===== config.mk =====
export PLATFORM = ihp-sg13g2
export DESIGN_NAME = bcd_step_counter_flat
export DESIGN_NICKNAME = d
export VERILOG_FILES = /design/src/rtl/bcd_step_counter_if.sv /design/src/rtl/bcd_step_counter.sv /design/src/flat_wrapper.sv
export SDC_FILE = /design/constraint.sdc
export NUM_CORES = 1
export LEC_CHECK = 0
export BUFFER_PORTS_ARGS = -buffer_cell sg13g2_buf_2
export CAP_MARGIN = 10
export CORE_ASPECT_RATIO = 1.4
export CORE_MARGIN = 20
export CORE_UTILIZATION = 45
export DETAILED_ROUTE_END_ITERATION = 8
export SYNTH_ARGS = -nofsm -noshare
export SYNTH_HDL_FRONTEND = slang
export SYNTH_SLANG_ARGS = --single-unit

===== constraint.sdc =====
create_clock -name clk -period 2.5 [get_ports clk]
set_clock_uncertainty 0.05 [all_clocks]
set_input_delay 0.5 -clock clk [delete_from_list [all_inputs] [get_ports clk]]
set_output_delay 0.5 -clock clk [all_outputs]
set_load 0.05 [all_outputs]

===== src/rtl/bcd_step_counter_if.sv =====
// Request/status bundle for bcd_step_counter; master drives requests, slave is the counter.
interface bcd_step_counter_if #(
    parameter int unsigned NUM_DIGITS = 2
);
    logic                      add;
    logic                      sub;
    logic                      clear;
    logic                      load;
    logic [4*NUM_DIGITS-1:0]   load_val;
    logic [4*NUM_DIGITS-1:0]   count;
    logic [4*NUM_DIGITS-1:0]   count_n;
    logic                      busy;
    logic                      done;
    logic                      carry_out;
    logic                      borrow_out;

    modport master (
        output add, sub, clear, load, load_val,
        input  count, count_n, busy, done, carry_out, borrow_out
    );

    modport slave (
        input  add, sub, clear, load, load_val,
        output count, count_n, busy, done, carry_out, borrow_out
    );
endinterface


===== src/rtl/bcd_step_counter.sv =====
// Multi-digit BCD up/down counter rippling one digit per clock into a shadow register.
// BCD_SATURATE_EN: clamp to max/zero instead of wrapping when the top digit carries/borrows.
module bcd_step_counter #(
    parameter int unsigned NUM_DIGITS = 2,
    parameter int unsigned STEP       = 2,
    parameter int unsigned TOP_MOD    = 6
) (
    input  logic               clk,
    input  logic               rst,
    bcd_step_counter_if.slave  bus
);
    localparam int unsigned W = 4 * NUM_DIGITS;

`ifdef BCD_SATURATE_EN
    localparam bit SatEn = 1'b1;
`else
    localparam bit SatEn = 1'b0;
`endif

    typedef enum logic [0:0] {StIdle, StRipple} state_e;

    state_e         r_state, w_state_next;
    logic [W-1:0]   r_count, w_count_next;
    logic [W-1:0]   r_shadow, w_shadow_next;
    logic           r_dir, w_dir_next;           // 1 = decrement
    logic [2:0]     r_idx, w_idx_next;
    logic [3:0]     r_cin, w_cin_next;
    logic           r_done, w_done_next;
    logic           r_carry, w_carry_next;
    logic           r_borrow, w_borrow_next;

    logic [W-1:0]   w_result;
    logic [W-1:0]   w_load_clean;
    logic [W-1:0]   w_sat_max;
    logic [3:0]     w_digit;
    logic [3:0]     w_mod;
    logic [4:0]     w_tmp;
    logic           w_cout;
    logic           w_last;

    // Per-position sanitised load value and saturation ceiling.
    always_comb begin
        w_load_clean = '0;
        w_sat_max    = '0;
        for (int unsigned i = 0; i < NUM_DIGITS; i++) begin
            int unsigned m;
            m = (i == NUM_DIGITS - 1) ? TOP_MOD : 10;
            w_load_clean[4*i +: 4] = (32'(bus.load_val[4*i +: 4]) >= m) ? 4'd0
                                                                      : bus.load_val[4*i +: 4];
            w_sat_max[4*i +: 4]    = 4'(m - 1);
        end
    end

    // Single-digit add/subtract on the digit currently selected by r_idx.
    always_comb begin
        w_digit = '0;
        for (int unsigned i = 0; i < NUM_DIGITS; i++) begin
            if (r_idx == 3'(i)) w_digit = r_shadow[4*i +: 4];
        end
        w_last = (r_idx == 3'(NUM_DIGITS - 1));
        w_mod  = w_last ? 4'(TOP_MOD) : 4'd10;
        w_cout = 1'b0;
        if (!r_dir) begin
            w_tmp = {1'b0, w_digit} + {1'b0, r_cin};
            if (w_tmp >= {1'b0, w_mod}) begin
                w_tmp  = w_tmp - {1'b0, w_mod};
                w_cout = 1'b1;
            end
        end else if (w_digit < r_cin) begin
            w_tmp  = {1'b0, w_digit} + {1'b0, w_mod} - {1'b0, r_cin};
            w_cout = 1'b1;
        end else begin
            w_tmp = {1'b0, w_digit} - {1'b0, r_cin};
        end
        w_result = r_shadow;
        for (int unsigned i = 0; i < NUM_DIGITS; i++) begin
            if (r_idx == 3'(i)) w_result[4*i +: 4] = w_tmp[3:0];
        end
    end

    always_comb begin
        w_state_next  = r_state;
        w_count_next  = r_count;
        w_shadow_next = r_shadow;
        w_dir_next    = r_dir;
        w_idx_next    = r_idx;
        w_cin_next    = r_cin;
        w_done_next   = 1'b0;
        w_carry_next  = 1'b0;
        w_borrow_next = 1'b0;

        if (bus.clear) begin
            w_count_next = '0;
            w_state_next = StIdle;
        end else if (bus.load) begin
            w_count_next = w_load_clean;
            w_state_next = StIdle;
        end else begin
            unique case (r_state)
                StIdle: begin
                    if (bus.add ^ bus.sub) begin
                        w_dir_next    = bus.sub;
                        w_shadow_next = r_count;
                        w_idx_next    = '0;
                        w_cin_next    = 4'(STEP);
                        w_state_next  = StRipple;
                    end
                end
                StRipple: begin
                    w_shadow_next = w_result;
                    w_idx_next    = r_idx + 3'd1;
                    w_cin_next    = {3'b000, w_cout};
                    if (w_last) begin
                        w_state_next  = StIdle;
                        w_done_next   = 1'b1;
                        w_carry_next  = w_cout & ~r_dir;
                        w_borrow_next = w_cout & r_dir;
                        w_count_next  = w_result;
                        if (SatEn && w_cout) w_count_next = r_dir ? '0 : w_sat_max;
                    end
                end
                default: w_state_next = StIdle;
            endcase
        end
    end

    always_ff @(posedge clk or posedge rst) begin
        if (rst) begin
            r_state  <= StIdle;
            r_count  <= '0;
            r_shadow <= '0;
            r_dir    <= 1'b0;
            r_idx    <= '0;
            r_cin    <= '0;
            r_done   <= 1'b0;
            r_carry  <= 1'b0;
            r_borrow <= 1'b0;
        end else begin
            r_state  <= w_state_next;
            r_count  <= w_count_next;
            r_shadow <= w_shadow_next;
            r_dir    <= w_dir_next;
            r_idx    <= w_idx_next;
            r_cin    <= w_cin_next;
            r_done   <= w_done_next;
            r_carry  <= w_carry_next;
            r_borrow <= w_borrow_next;
        end
    end

    assign bus.count      = r_count;
    assign bus.count_n    = ~r_count;
    assign bus.busy       = (r_state == StRipple);
    assign bus.done       = r_done;
    assign bus.carry_out  = r_carry;
    assign bus.borrow_out = r_borrow;
endmodule


===== src/flat_wrapper.sv =====
// flat-port wrapper written by rule: the top's interface ports become plain ports
module bcd_step_counter_flat 
#(
    parameter int unsigned NUM_DIGITS = 2,
    parameter int unsigned STEP       = 2,
    parameter int unsigned TOP_MOD    = 6
)
  (clk, rst, bus_add, bus_sub, bus_clear, bus_load, bus_load_val, bus_count, bus_count_n, bus_busy, bus_done, bus_carry_out, bus_borrow_out);
  bcd_step_counter_if #(.NUM_DIGITS(NUM_DIGITS)) bus_i ();
  input  logic clk;
  input  logic rst;
  input wire logic [$bits(bus_i.add)-1:0] bus_add;
  input wire logic [$bits(bus_i.sub)-1:0] bus_sub;
  input wire logic [$bits(bus_i.clear)-1:0] bus_clear;
  input wire logic [$bits(bus_i.load)-1:0] bus_load;
  input wire logic [$bits(bus_i.load_val)-1:0] bus_load_val;
  output wire logic [$bits(bus_i.count)-1:0] bus_count;
  output wire logic [$bits(bus_i.count_n)-1:0] bus_count_n;
  output wire logic [$bits(bus_i.busy)-1:0] bus_busy;
  output wire logic [$bits(bus_i.done)-1:0] bus_done;
  output wire logic [$bits(bus_i.carry_out)-1:0] bus_carry_out;
  output wire logic [$bits(bus_i.borrow_out)-1:0] bus_borrow_out;
  assign bus_i.add = bus_add;
  assign bus_i.sub = bus_sub;
  assign bus_i.clear = bus_clear;
  assign bus_i.load = bus_load;
  assign bus_i.load_val = bus_load_val;
  assign bus_count = bus_i.count;
  assign bus_count_n = bus_i.count_n;
  assign bus_busy = bus_i.busy;
  assign bus_done = bus_i.done;
  assign bus_carry_out = bus_i.carry_out;
  assign bus_borrow_out = bus_i.borrow_out;
  bcd_step_counter #(.NUM_DIGITS(NUM_DIGITS), .STEP(STEP), .TOP_MOD(TOP_MOD)) u_core (.clk(clk), .rst(rst), .bus(bus_i));
endmodule

==> metrics, run 1 <==
row cnt=29; setup repair bufs after CTS=0; count of non-filler cells in the finished layout=377; Worst Hold Depth=2; global-route Metal3 utilization=11.16%; CP Class=flip-flop to flip-flop; largest net degree at the start of global routing=9; PwrDens=approximately 420 mW/mm2; DRT antenna net count=0; Period minus WS final=1.935 ns; vias in the first global route=2488; CTS root buf=buf_4; port bufs=33; initial antenna violation count=0; status=completed; Crit path required time=2.52 ns; GRT Metal4 Usage=0%; DR WL Metal4=859 um; clk buf depth=2; Die Span X=122.1 um; layout cell share with drive strength beyond 1=11.14%; core region area=0.008945 mm2; crit path max fanout=8; post-synthesis sequential area ratio=30.02%; r2r worst-path depth=8; Max Clk Rate=0.5169 GHz; CP most frequent cell=mux2_2; Setup crit end kind=flip-flop; final worst setup slack=0.5654 ns; number of well taps=0; Tcrit/Tclk final=77.39%; pins over their fanout limit=0; 1st-pass router iterations=4; starting density of the core=47.44%; Cell Chain, Critical Path=buf_1 > mux2_2 > nand3_1 > a21o_1 > a221oi_1 > mux2_2 > mux2_1 > o21ai_1; commonest non-fill, non-tap cell in the layout=o21ai_1; Stages on worst setup path=8; critical path's slowest cell=dfrbpq_1; max_slew headroom=83.47%; final-stage net count=391; detailed-route vias per instance=7.040; commonest non-fill, non-tap cells in the layout=o21ai_1, a21oi_1, buf_2; CP bufs+invs=1; Max VDD drop=0.002814 V; Mapped Cells=333; Main synth FF type=dfrbpq_1; setup TNS=0 ns; busiest grt layer=Metal2; Total GRT Usage=7.777%; Leak Pwr=about 280 nW; final setup vio count=0; synthesized net count=around 350; fin. max-slew vios=0; antenna fix cells=0; DP Worst Slack=around 0.62 ns; CTS sink cnt=26; DR vias=2654; family with the most delay on the worst path=multiplexers; clk slew on worst S/H paths=0.05 ns; Seq cells post-synth=26; RePlAce Congestion=0.5469; class of the worst hold path=flip-flop to flip-flop; max-cap viol count=0; CP arrival=between 1.5 and 2 ns; Metal2 Wirelength=5351 um; element type at the critical path start=flip-flop; Cell Area, Synth=0.004244 mm2; number of remaining DRC errors=0; Metal3 WL=4259 um; P&R area growth vs syn=8.337%; H-tree levels=2; Avg Inst Size Synth=between 10 and 15 um2; Routed WL per cell=between 20 and 30 um; RSZ-0062 raised after global routing=false; area of the multi-input gates=0.002604 mm2; routed wire length=~10000 um; I/O pin count=34; First DRT Iteration DRCs=around 220; Reg area=0.001274 mm2; max incr delay on CP=0.27 ns; DP HPWL=8424 um; cell count after placement=370; Metal2 Use GR=20.91%; GRT overflow=0; final hold vios=0; # fillers=564; cts bufs inserted=5; CTS tree=built; Warnings, synthesis=1; worst skew pair latency=0.21 ns; first-pass GRT wire length=16330 um; PostCTS Resize Cnt=0; total power=roughly 1.9 mW; Netlist cell types=30; Die Y-Extent=154.9 um; die footprint=around 0.019 mm2; worst-margin pin slew=0.4146 ns; Post-CTS Hold Buffers=0
[worst register-to-register path, stage delays in order (launching register included)]
cell	delay (ns)
dfrbpq_1	0.27
buf_1	0.20
mux2_2	0.21
nand3_1	0.21
a21o_1	0.16
a221oi_1	0.23
mux2_2	0.26
mux2_1	0.14
o21ai_1	0.08
[registers in the layout, summed over array words and instances, names as in the netlist]
name / flops
u_core.bus.borrow_out: 1
u_core.bus.busy: 1
u_core.bus.carry_out: 1
u_core.bus.count: 8
u_core.bus.done: 1
u_core.r_cin: 2
u_core.r_dir: 1
u_core.r_idx: 3
u_core.r_shadow: 8
[layout make-up]
type / instances / area share, %
flip-flops and latches: 26 / 27.70
repair buffers: 59 / 10.62
multi-input cells: 258 / 56.63
clock buffers: 5 / 1.579
inverters: 27 / 3.236
clock inverters: 2 / 0.2368
[power by group]
part	total, mW	switching [mW]	internal, mW
registers	0.749	0.0859	0.663
clock network	0.175	0.0982	0.0766
logic	0.988	0.622	0.366
total	1.91	0.807	1.11
[metrics by stage]
step	instance area (um2)	utilization, %	hold slack [ns]
finish	4598	51.40	0.2630
global route	4598	51.40	0.2888
CTS	4598	51.40	0.2625
detailed placement	4514	50.47	0.2417
global placement	4514	50.47	0.2401
floorplan	4244	-	0.2673
[per-layer routing]
layer   part of all wire (%)  vias to the layer above
Metal1                     -                     1298
Metal2                    51                     1229
Metal3                    41                      127
Metal4                   8.2                        0
Metal5                     0                        -
[path summary, 6_finish.rpt]
kind | start | end | slack (ns)
worst max-delay path | u_core.r_idx[0] | u_core.r_shadow[1] | 0.57
worst min-delay path | u_core.bus.count[7] | u_core.bus.count[7] | 0.26
worst max register to register | u_core.r_idx[0] | u_core.r_shadow[1] | 0.57
worst min register to register | u_core.bus.count[7] | u_core.bus.count[7] | 0.26
max in group asynchronous | rst | u_core.r_shadow[4] | 1.48
min in group asynchronous | rst | u_core.r_shadow[2] | 0.61
[synth_stat cells (all sizes together) (14+ instances only)]
cell type  count  share of area [%]
nand3         14                3.0
nor3          15                3.2
o21ai         36                7.7
nor2          22                3.8
a21o          18                5.4
dfrbpq        26                 30
a21oi         34                7.4
nand2         30                5.1
inv           27                3.5
a22oi         16                4.1
a221oi        15                5.1
buf           22                5.1
[cell families (layout without fill, tap and decap cells)]
| group | count (synthesis) | after routing | share of synthesized area, % |
|---|---|---|---|
| flip-flops | 26 | 26 | 30.02 |
| XOR/XNOR | 5 | 5 | 1.710 |
| AND/OR/NAND/NOR | 122 | 122 | 24.71 |
| buffers and inverters | 49 | 93 | 8.637 |
| AO/OA/AOI/OAI | 119 | 119 | 29.70 |
| multiplexers | 12 | 12 | 5.217 |
Note: power is estimated with default switching activity, not from simulation.
==> run 2, diff against run 1 <==
Settings changed: PLACE_DENSITY set to 0.67.
Clock period 2.5 ns to 1.6 ns, I/O delays scaled along.
==> run 2 against run 1 <==
Effect of this change: final cell count grew 13%; routed wire length rose by 12%; worst hold slack worse by 0.0061 ns; non-clock buffer count rose by 50; register-to-register slack got worse by 0.55 ns; fmax is 22% higher; count of clock-buffer cells in the layout stayed put; critical endpoint is now u_core.bus.count[6]; largest cell class unchanged; largest power group unchanged.
==> metrics, run 2 (synthesis results as in run 1) <==
status=completed; cts bufs inserted=5 (unchanged); commonest non-fill, non-tap cells in the layout=buf_1, buf_2, o21ai_1; DR vias=2913 (+9.8%); Total GRT Usage=8.509% (+0.73 points); final hold vios=0 (unchanged); max incr delay on CP=0.21 ns (-0.06 ns); Tcrit/Tclk final=98.74% (+21 points); Crit path required time=1.64 ns (-0.88 ns); initial antenna violation count=0 (unchanged); CTS tree=built; cell count after placement=409 (+11%); FF-to-FF End=u_core.bus.count[6]; Routed WL per cell=27.52 um (-0.91%); number of well taps=0 (unchanged); CP most frequent cell=a221oi_1; Max VDD drop=0.01114 V (+300%); Hold Worst Slack=0.2570 ns (-0.006095 ns); fin. max-slew vios=0 (unchanged); HP Start=u_core.bus.count[7]; Post-CTS Hold Buffers=0 (unchanged); Worst R2R Start=u_core.r_idx[0]; clk slew on worst S/H paths=0.06 ns (about the same); starting density of the core=47.44% (unchanged); Die Span X=122.1 um (unchanged); Die Y-Extent=154.9 um (unchanged); Metal2 Wirelength=5830 um (+9.0%); CTS sink cnt=26 (unchanged); antenna fix cells=0 (unchanged); count of non-filler cells in the finished layout=427 (+13%); DP HPWL=9508 um (+13%); Metal3 WL=4329 um (+1.6%); layout cell share with drive strength beyond 1=15.69% (+4.6 points); setup TNS=0 ns (unchanged); reg-to-reg slack, setup=0.02 ns (-0.55 ns); Setup crit end kind=flip-flop; final-stage net count=441 (+13%); Worst Hold Depth=2 (unchanged); First DRT Iteration DRCs=285 (+27%); worst-margin pin slew=0.4225 ns (+0.007915 ns); core region area=0.008945 mm2 (unchanged); placed standard-cell area=0.004826 mm2 (+6.9%); DRT antenna net count=0 (unchanged); vias in the first global route=2607 (+4.8%); final setup vio count=0 (unchanged); # fillers=528 (-6.4%); Leak Pwr=263.8 nW (-7.1%); final instance area=0.005059 mm2 (+10%); critical path's slowest cell=dfrbpq_2; largest net degree at the start of global routing=9 (unchanged); Reg area=0.001276 mm2 (+0.14%); detailed-route vias per instance=6.822 (-3.1%); CP Class=flip-flop to flip-flop; worst skew pair latency=0.20 ns (about the same); Sw Pwr=1.358 mW (+68%); r2r worst-path depth=9 (+1); crit path max fanout=8 (unchanged); commonest non-fill, non-tap cell in the layout=buf_1; max_slew headroom=83.15% (-0.32 points); hold path endpoint=u_core.bus.count[7]; Comb pwr share=56.5% (+4.8 points); Pint=1.905 mW (+72%); P&R area growth vs syn=19.20%; Period minus WS final=1.580 ns (-0.3547 ns); pins over their fanout limit=0 (unchanged); class of the worst hold path=flip-flop to flip-flop; CP arrival=1.62 ns (-0.34 ns); die footprint=0.01891 mm2 (unchanged); Max Clk Rate=0.6330 GHz (+22%); GRT overflow=0 (unchanged); DR WL Metal4=1592 um (+85%); I/O pin count=34 (unchanged); max-cap viol count=0 (unchanged); row cnt=29 (unchanged); 1st-pass router iterations=4 (unchanged); clk buf depth=2 (unchanged); element type at the critical path start=flip-flop; register share of total power=35.1% (-4.1 points); RePlAce Congestion=0.5658 (+3.5%); area of the multi-input gates=0.002651 mm2 (+1.8%); uppermost routed layer=Metal4; Cell Chain, Critical Path=buf_8 > buf_1 > nor2b_2 > a21o_1 > mux2_1 > a221oi_1 > a21oi_1 > a221oi_1 > nand2b_1; port bufs=33 (unchanged); H-tree levels=2 (unchanged); number of remaining DRC errors=0 (unchanged); routed wire length=11750 um (+12%); CTS root buf=buf_4; RSZ-0062 raised after global routing=true; switching part of the total=41.62% (-0.55 points); first-pass GRT wire length=17660 um (+8.2%); PwrDens=645.2 mW/mm2 (+55%); clock group share of total power=8.4% (-0.8 points)
[run 2: cell types whose count changed in the layout (fill, tap and decap cells not counted), sizes merged]
cell,before,now
buf,64,114
[run 2: final cells by class]
type                            instances  share of cell area (%)
Multi-Input combinational cell        258                   52.40
Sequential cell                        26                   25.22
Timing Repair Buffer                  109                   17.79
Clock buffer                            5                   1.435
Clock inverter                          2                  0.2152
Inverter                               27                   2.941
[run 2: what timing repair did]
item / in CTS / in global routing
setup buffers: 1 / 10
setup endpoints to repair: 1 / 12
resized for setup: 1 / 14
pin swaps: 3 / 9
[run 2: how the worst max path moves through the flow]
stage / startpoint / end / slack, ns
floorplan: u_core.r_idx[0] / u_core.bus.count[1] / 0.006
global placement: u_core.r_idx[0] / u_core.bus.count[5] / 0.06
finish: u_core.r_idx[0] / u_core.bus.count[6] / 0.02
global route: u_core.r_idx[0] / u_core.r_shadow[1] / -0.03
CTS: u_core.r_idx[0] / u_core.bus.count[6] / 0.0006
detailed placement: u_core.r_idx[0] / u_core.bus.count[6] / 0.01
[run 2: metrics by stage]
stage / utilization, % / total power, mW / setup WS, ns
2_1_floorplan: - / 2.312 / 0.006493
3_5_place_dp: 53.96 / 2.845 / 0.01253
3_3_place_gp: 53.96 / 2.830 / 0.06020
4_1_cts: 55.01 / 3.124 / 0.0005947
5_1_grt: 56.55 / 3.454 / -0.03482
6_report: 56.55 / 3.264 / 0.02010
[run 2: metal layers]
metal / vias to the layer above / track usage (%)
Metal5: - / 0
Metal3: 212 / 11.30
Metal4: 0 / 0.9806
Metal1: 1394 / -
Metal2: 1307 / 23.04
[run 2: power groups by stage]
stage / logic [mW] / registers, mW / clock network [mW]
final: 1.84 / 1.15 / 0.274
after global routing: 2.00 / 1.16 / 0.299
after CTS: 1.71 / 1.14 / 0.278
after detailed placement: 1.69 / 1.15 / 0
after global placement: 1.68 / 1.15 / 0
after floorplan: 1.15 / 1.16 / 0
[run 2: critical path: cells and delay by family, from the launching register on]
kind | cells | cell delay, ns
DFF | 1 | 0.21
and+or+nand+nor | 2 | 0.25
AOI/OAI and AO/OA | 4 | 0.61
muxes | 1 | 0.17
buffers and inverters | 2 | 0.18
==> run 3, diff against run 2 <==
Settings changed: MAX_ROUTING_LAYER set to Metal4.
==> run 3 against run 2 <==
Effect of this change: fmax increased by 0.40%; critical path type unchanged; power shrank 0.29%; worst hold slack improved by 0.0014 ns; cell area barely moved; sequential cell count stayed put; core utilization about the same; routed wire length rose by 0.14%; non-clock buffer count unchanged; register-to-register slack barely moved; final cell count unchanged; critical path depth unchanged; sequential power is essentially flat.
==> metrics, run 3 (synthesis results as in run 1) <==
DP HPWL=9508 um (unchanged); vias in the first global route=2616 (+0.35%); layout cell share with drive strength beyond 1=15.69% (unchanged); clk slew on worst S/H paths=0.06 ns (about the same); element type at the critical path start=flip-flop; final hold vios=0 (unchanged); final setup vio count=0 (unchanged); Die Y-Extent=154.9 um (unchanged); number of well taps=0 (unchanged); cts bufs inserted=5 (unchanged); total power=3.254 mW (-0.29%); Max VDD drop=0.01111 V (-0.24%); First DRT Iteration DRCs=279 (-2.1%); I/O pin count=34 (unchanged); core region area=0.008945 mm2 (unchanged); max-cap viol count=0 (unchanged); initial antenna violation count=0 (unchanged); worst-margin pin slew=0.4174 ns (-0.005125 ns); status=completed; Setup crit end kind=flip-flop; GRT overflow=0 (unchanged); pins over their fanout limit=0 (unchanged); Crit path required time=1.64 ns (about the same); Tcrit/Tclk final=98.36% (-0.39 points); row cnt=29 (unchanged); CP arrival=1.61 ns (about the same); largest net degree at the start of global routing=9 (unchanged); Leak Pwr=264.6 nW (+0.33%); Total GRT Usage=11.75% (+3.2 points); antenna fix cells=0 (unchanged); crit path max fanout=8 (unchanged); PwrDens=643.1 mW/mm2 (-0.33%); die footprint=0.01891 mm2 (unchanged); Die Span X=122.1 um (unchanged); final-stage net count=441 (unchanged); CTS tree=built; RSZ-0062 raised after global routing=true; clk buf depth=2 (unchanged); placed standard-cell area=0.004826 mm2 (unchanged); DRT antenna net count=0 (unchanged); H-tree levels=2 (unchanged); commonest non-fill, non-tap cells in the layout=buf_1, buf_2, o21ai_1; P&R area growth vs syn=19.24% (about the same); CTS sink cnt=26 (unchanged); # fillers=524 (-0.76%); worst skew pair latency=0.20 ns (about the same); port bufs=33 (unchanged); max_slew headroom=83.36% (+0.20 points); Max Clk Rate=0.6355 GHz (+0.40%); commonest non-fill, non-tap cell in the layout=buf_1; Period minus WS final=1.574 ns (-0.006219 ns); first-pass GRT wire length=17700 um (+0.20%); fin. max-slew vios=0 (unchanged); final instance area=0.005060 mm2 (about the same); class of the worst hold path=flip-flop to flip-flop; CP Class=flip-flop to flip-flop; Post-Route Utilization=56.57% (about the same); DR vias=2921 (+0.27%); detailed-route vias per instance=6.841 (+0.27%); 1st-pass router iterations=4 (unchanged); RePlAce Congestion=0.7056 (+25%); number of remaining DRC errors=0 (unchanged); starting density of the core=47.44% (unchanged); routed wire length=11770 um (+0.14%); CTS root buf=buf_4; Routed WL per cell=27.56 um (+0.14%)
-- run 3: cell types whose count changed in the layout (fill, tap and decap cells not counted) --
cell	delta
buf_1	-1
a21oi_2	-1
buf_4	+1
a21oi_1	+1
-- run 3: power by group --
group | total (mW) | switching [mW] | internal (mW)
combinational | 1.84 | 1.09 | 0.750
clock | 0.270 | 0.150 | 0.120
sequential | 1.15 | 0.110 | 1.04
-- run 3: repair_timing --
item	CTS	global route
hold buffers	0	0
setup buffers	1	10
pin swaps	3	13
endpoints found under the setup margin	1	12
resized for setup	1	16
-- run 3: critical path, stage by stage, from the launching register on --
cell	delay, ns
dfrbpq_2	0.21
buf_8	0.08
buf_2	0.08
nor2b_2	0.12
a21o_1	0.15
mux2_1	0.17
a221oi_1	0.14
a21oi_1	0.14
a221oi_1	0.20
nand2b_1	0.11
-- run 3: path summary, 6_finish.rpt --
path                                          start                   to  slack (ns)  cells past startpoint
worst max-delay path                u_core.r_idx[0]  u_core.bus.count[6]        0.03                      9
max in group asynchronous                       rst   u_core.r_shadow[1]        0.79                      3
worst max register to register      u_core.r_idx[0]  u_core.bus.count[6]        0.03                      9
worst min-delay path            u_core.bus.count[7]  u_core.bus.count[7]        0.26                      2
min in group asynchronous                       rst      u_core.r_idx[1]        0.38                      2
worst min register to register  u_core.bus.count[7]  u_core.bus.count[7]        0.26                      2
-- run 3: routing by layer --
metal,wire (um),share of wire [%],GRT usage (%),vias up
Metal1,-,-,-,1393
Metal2,5872,50,23.14,1327
Metal3,4323,37,11.26,201
Metal4,1572,13,0.9806,0
Metal5,0,0,-,-
-- run 3: metrics by stage --
step | setup WS [ns] | hold slack, ns | std cells | setup TNS (ns)
after floorplan | 0.006493 | 0.2673 | 333 | 0
after global placement | 0.06020 | 0.2434 | 409 | 0
after detailed placement | 0.01253 | 0.2515 | 409 | 0
after CTS | 0.0005947 | 0.2602 | 417 | 0
after global routing | -0.03828 | 0.2824 | 427 | -0.09603
final | 0.02632 | 0.2583 | 427 | 0
-- run 3: cell type report --
type | count | area, um2 | share of cell area [%]
multi-input cells | 258 | 2645 | 52.28
flip-flops and latches | 26 | 1276 | 25.21
repair buffers | 109 | 907.2 | 17.93
inverters | 27 | 148.8 | 2.940
clock buffers | 5 | 72.58 | 1.434
clock inverters | 2 | 10.89 | 0.2151
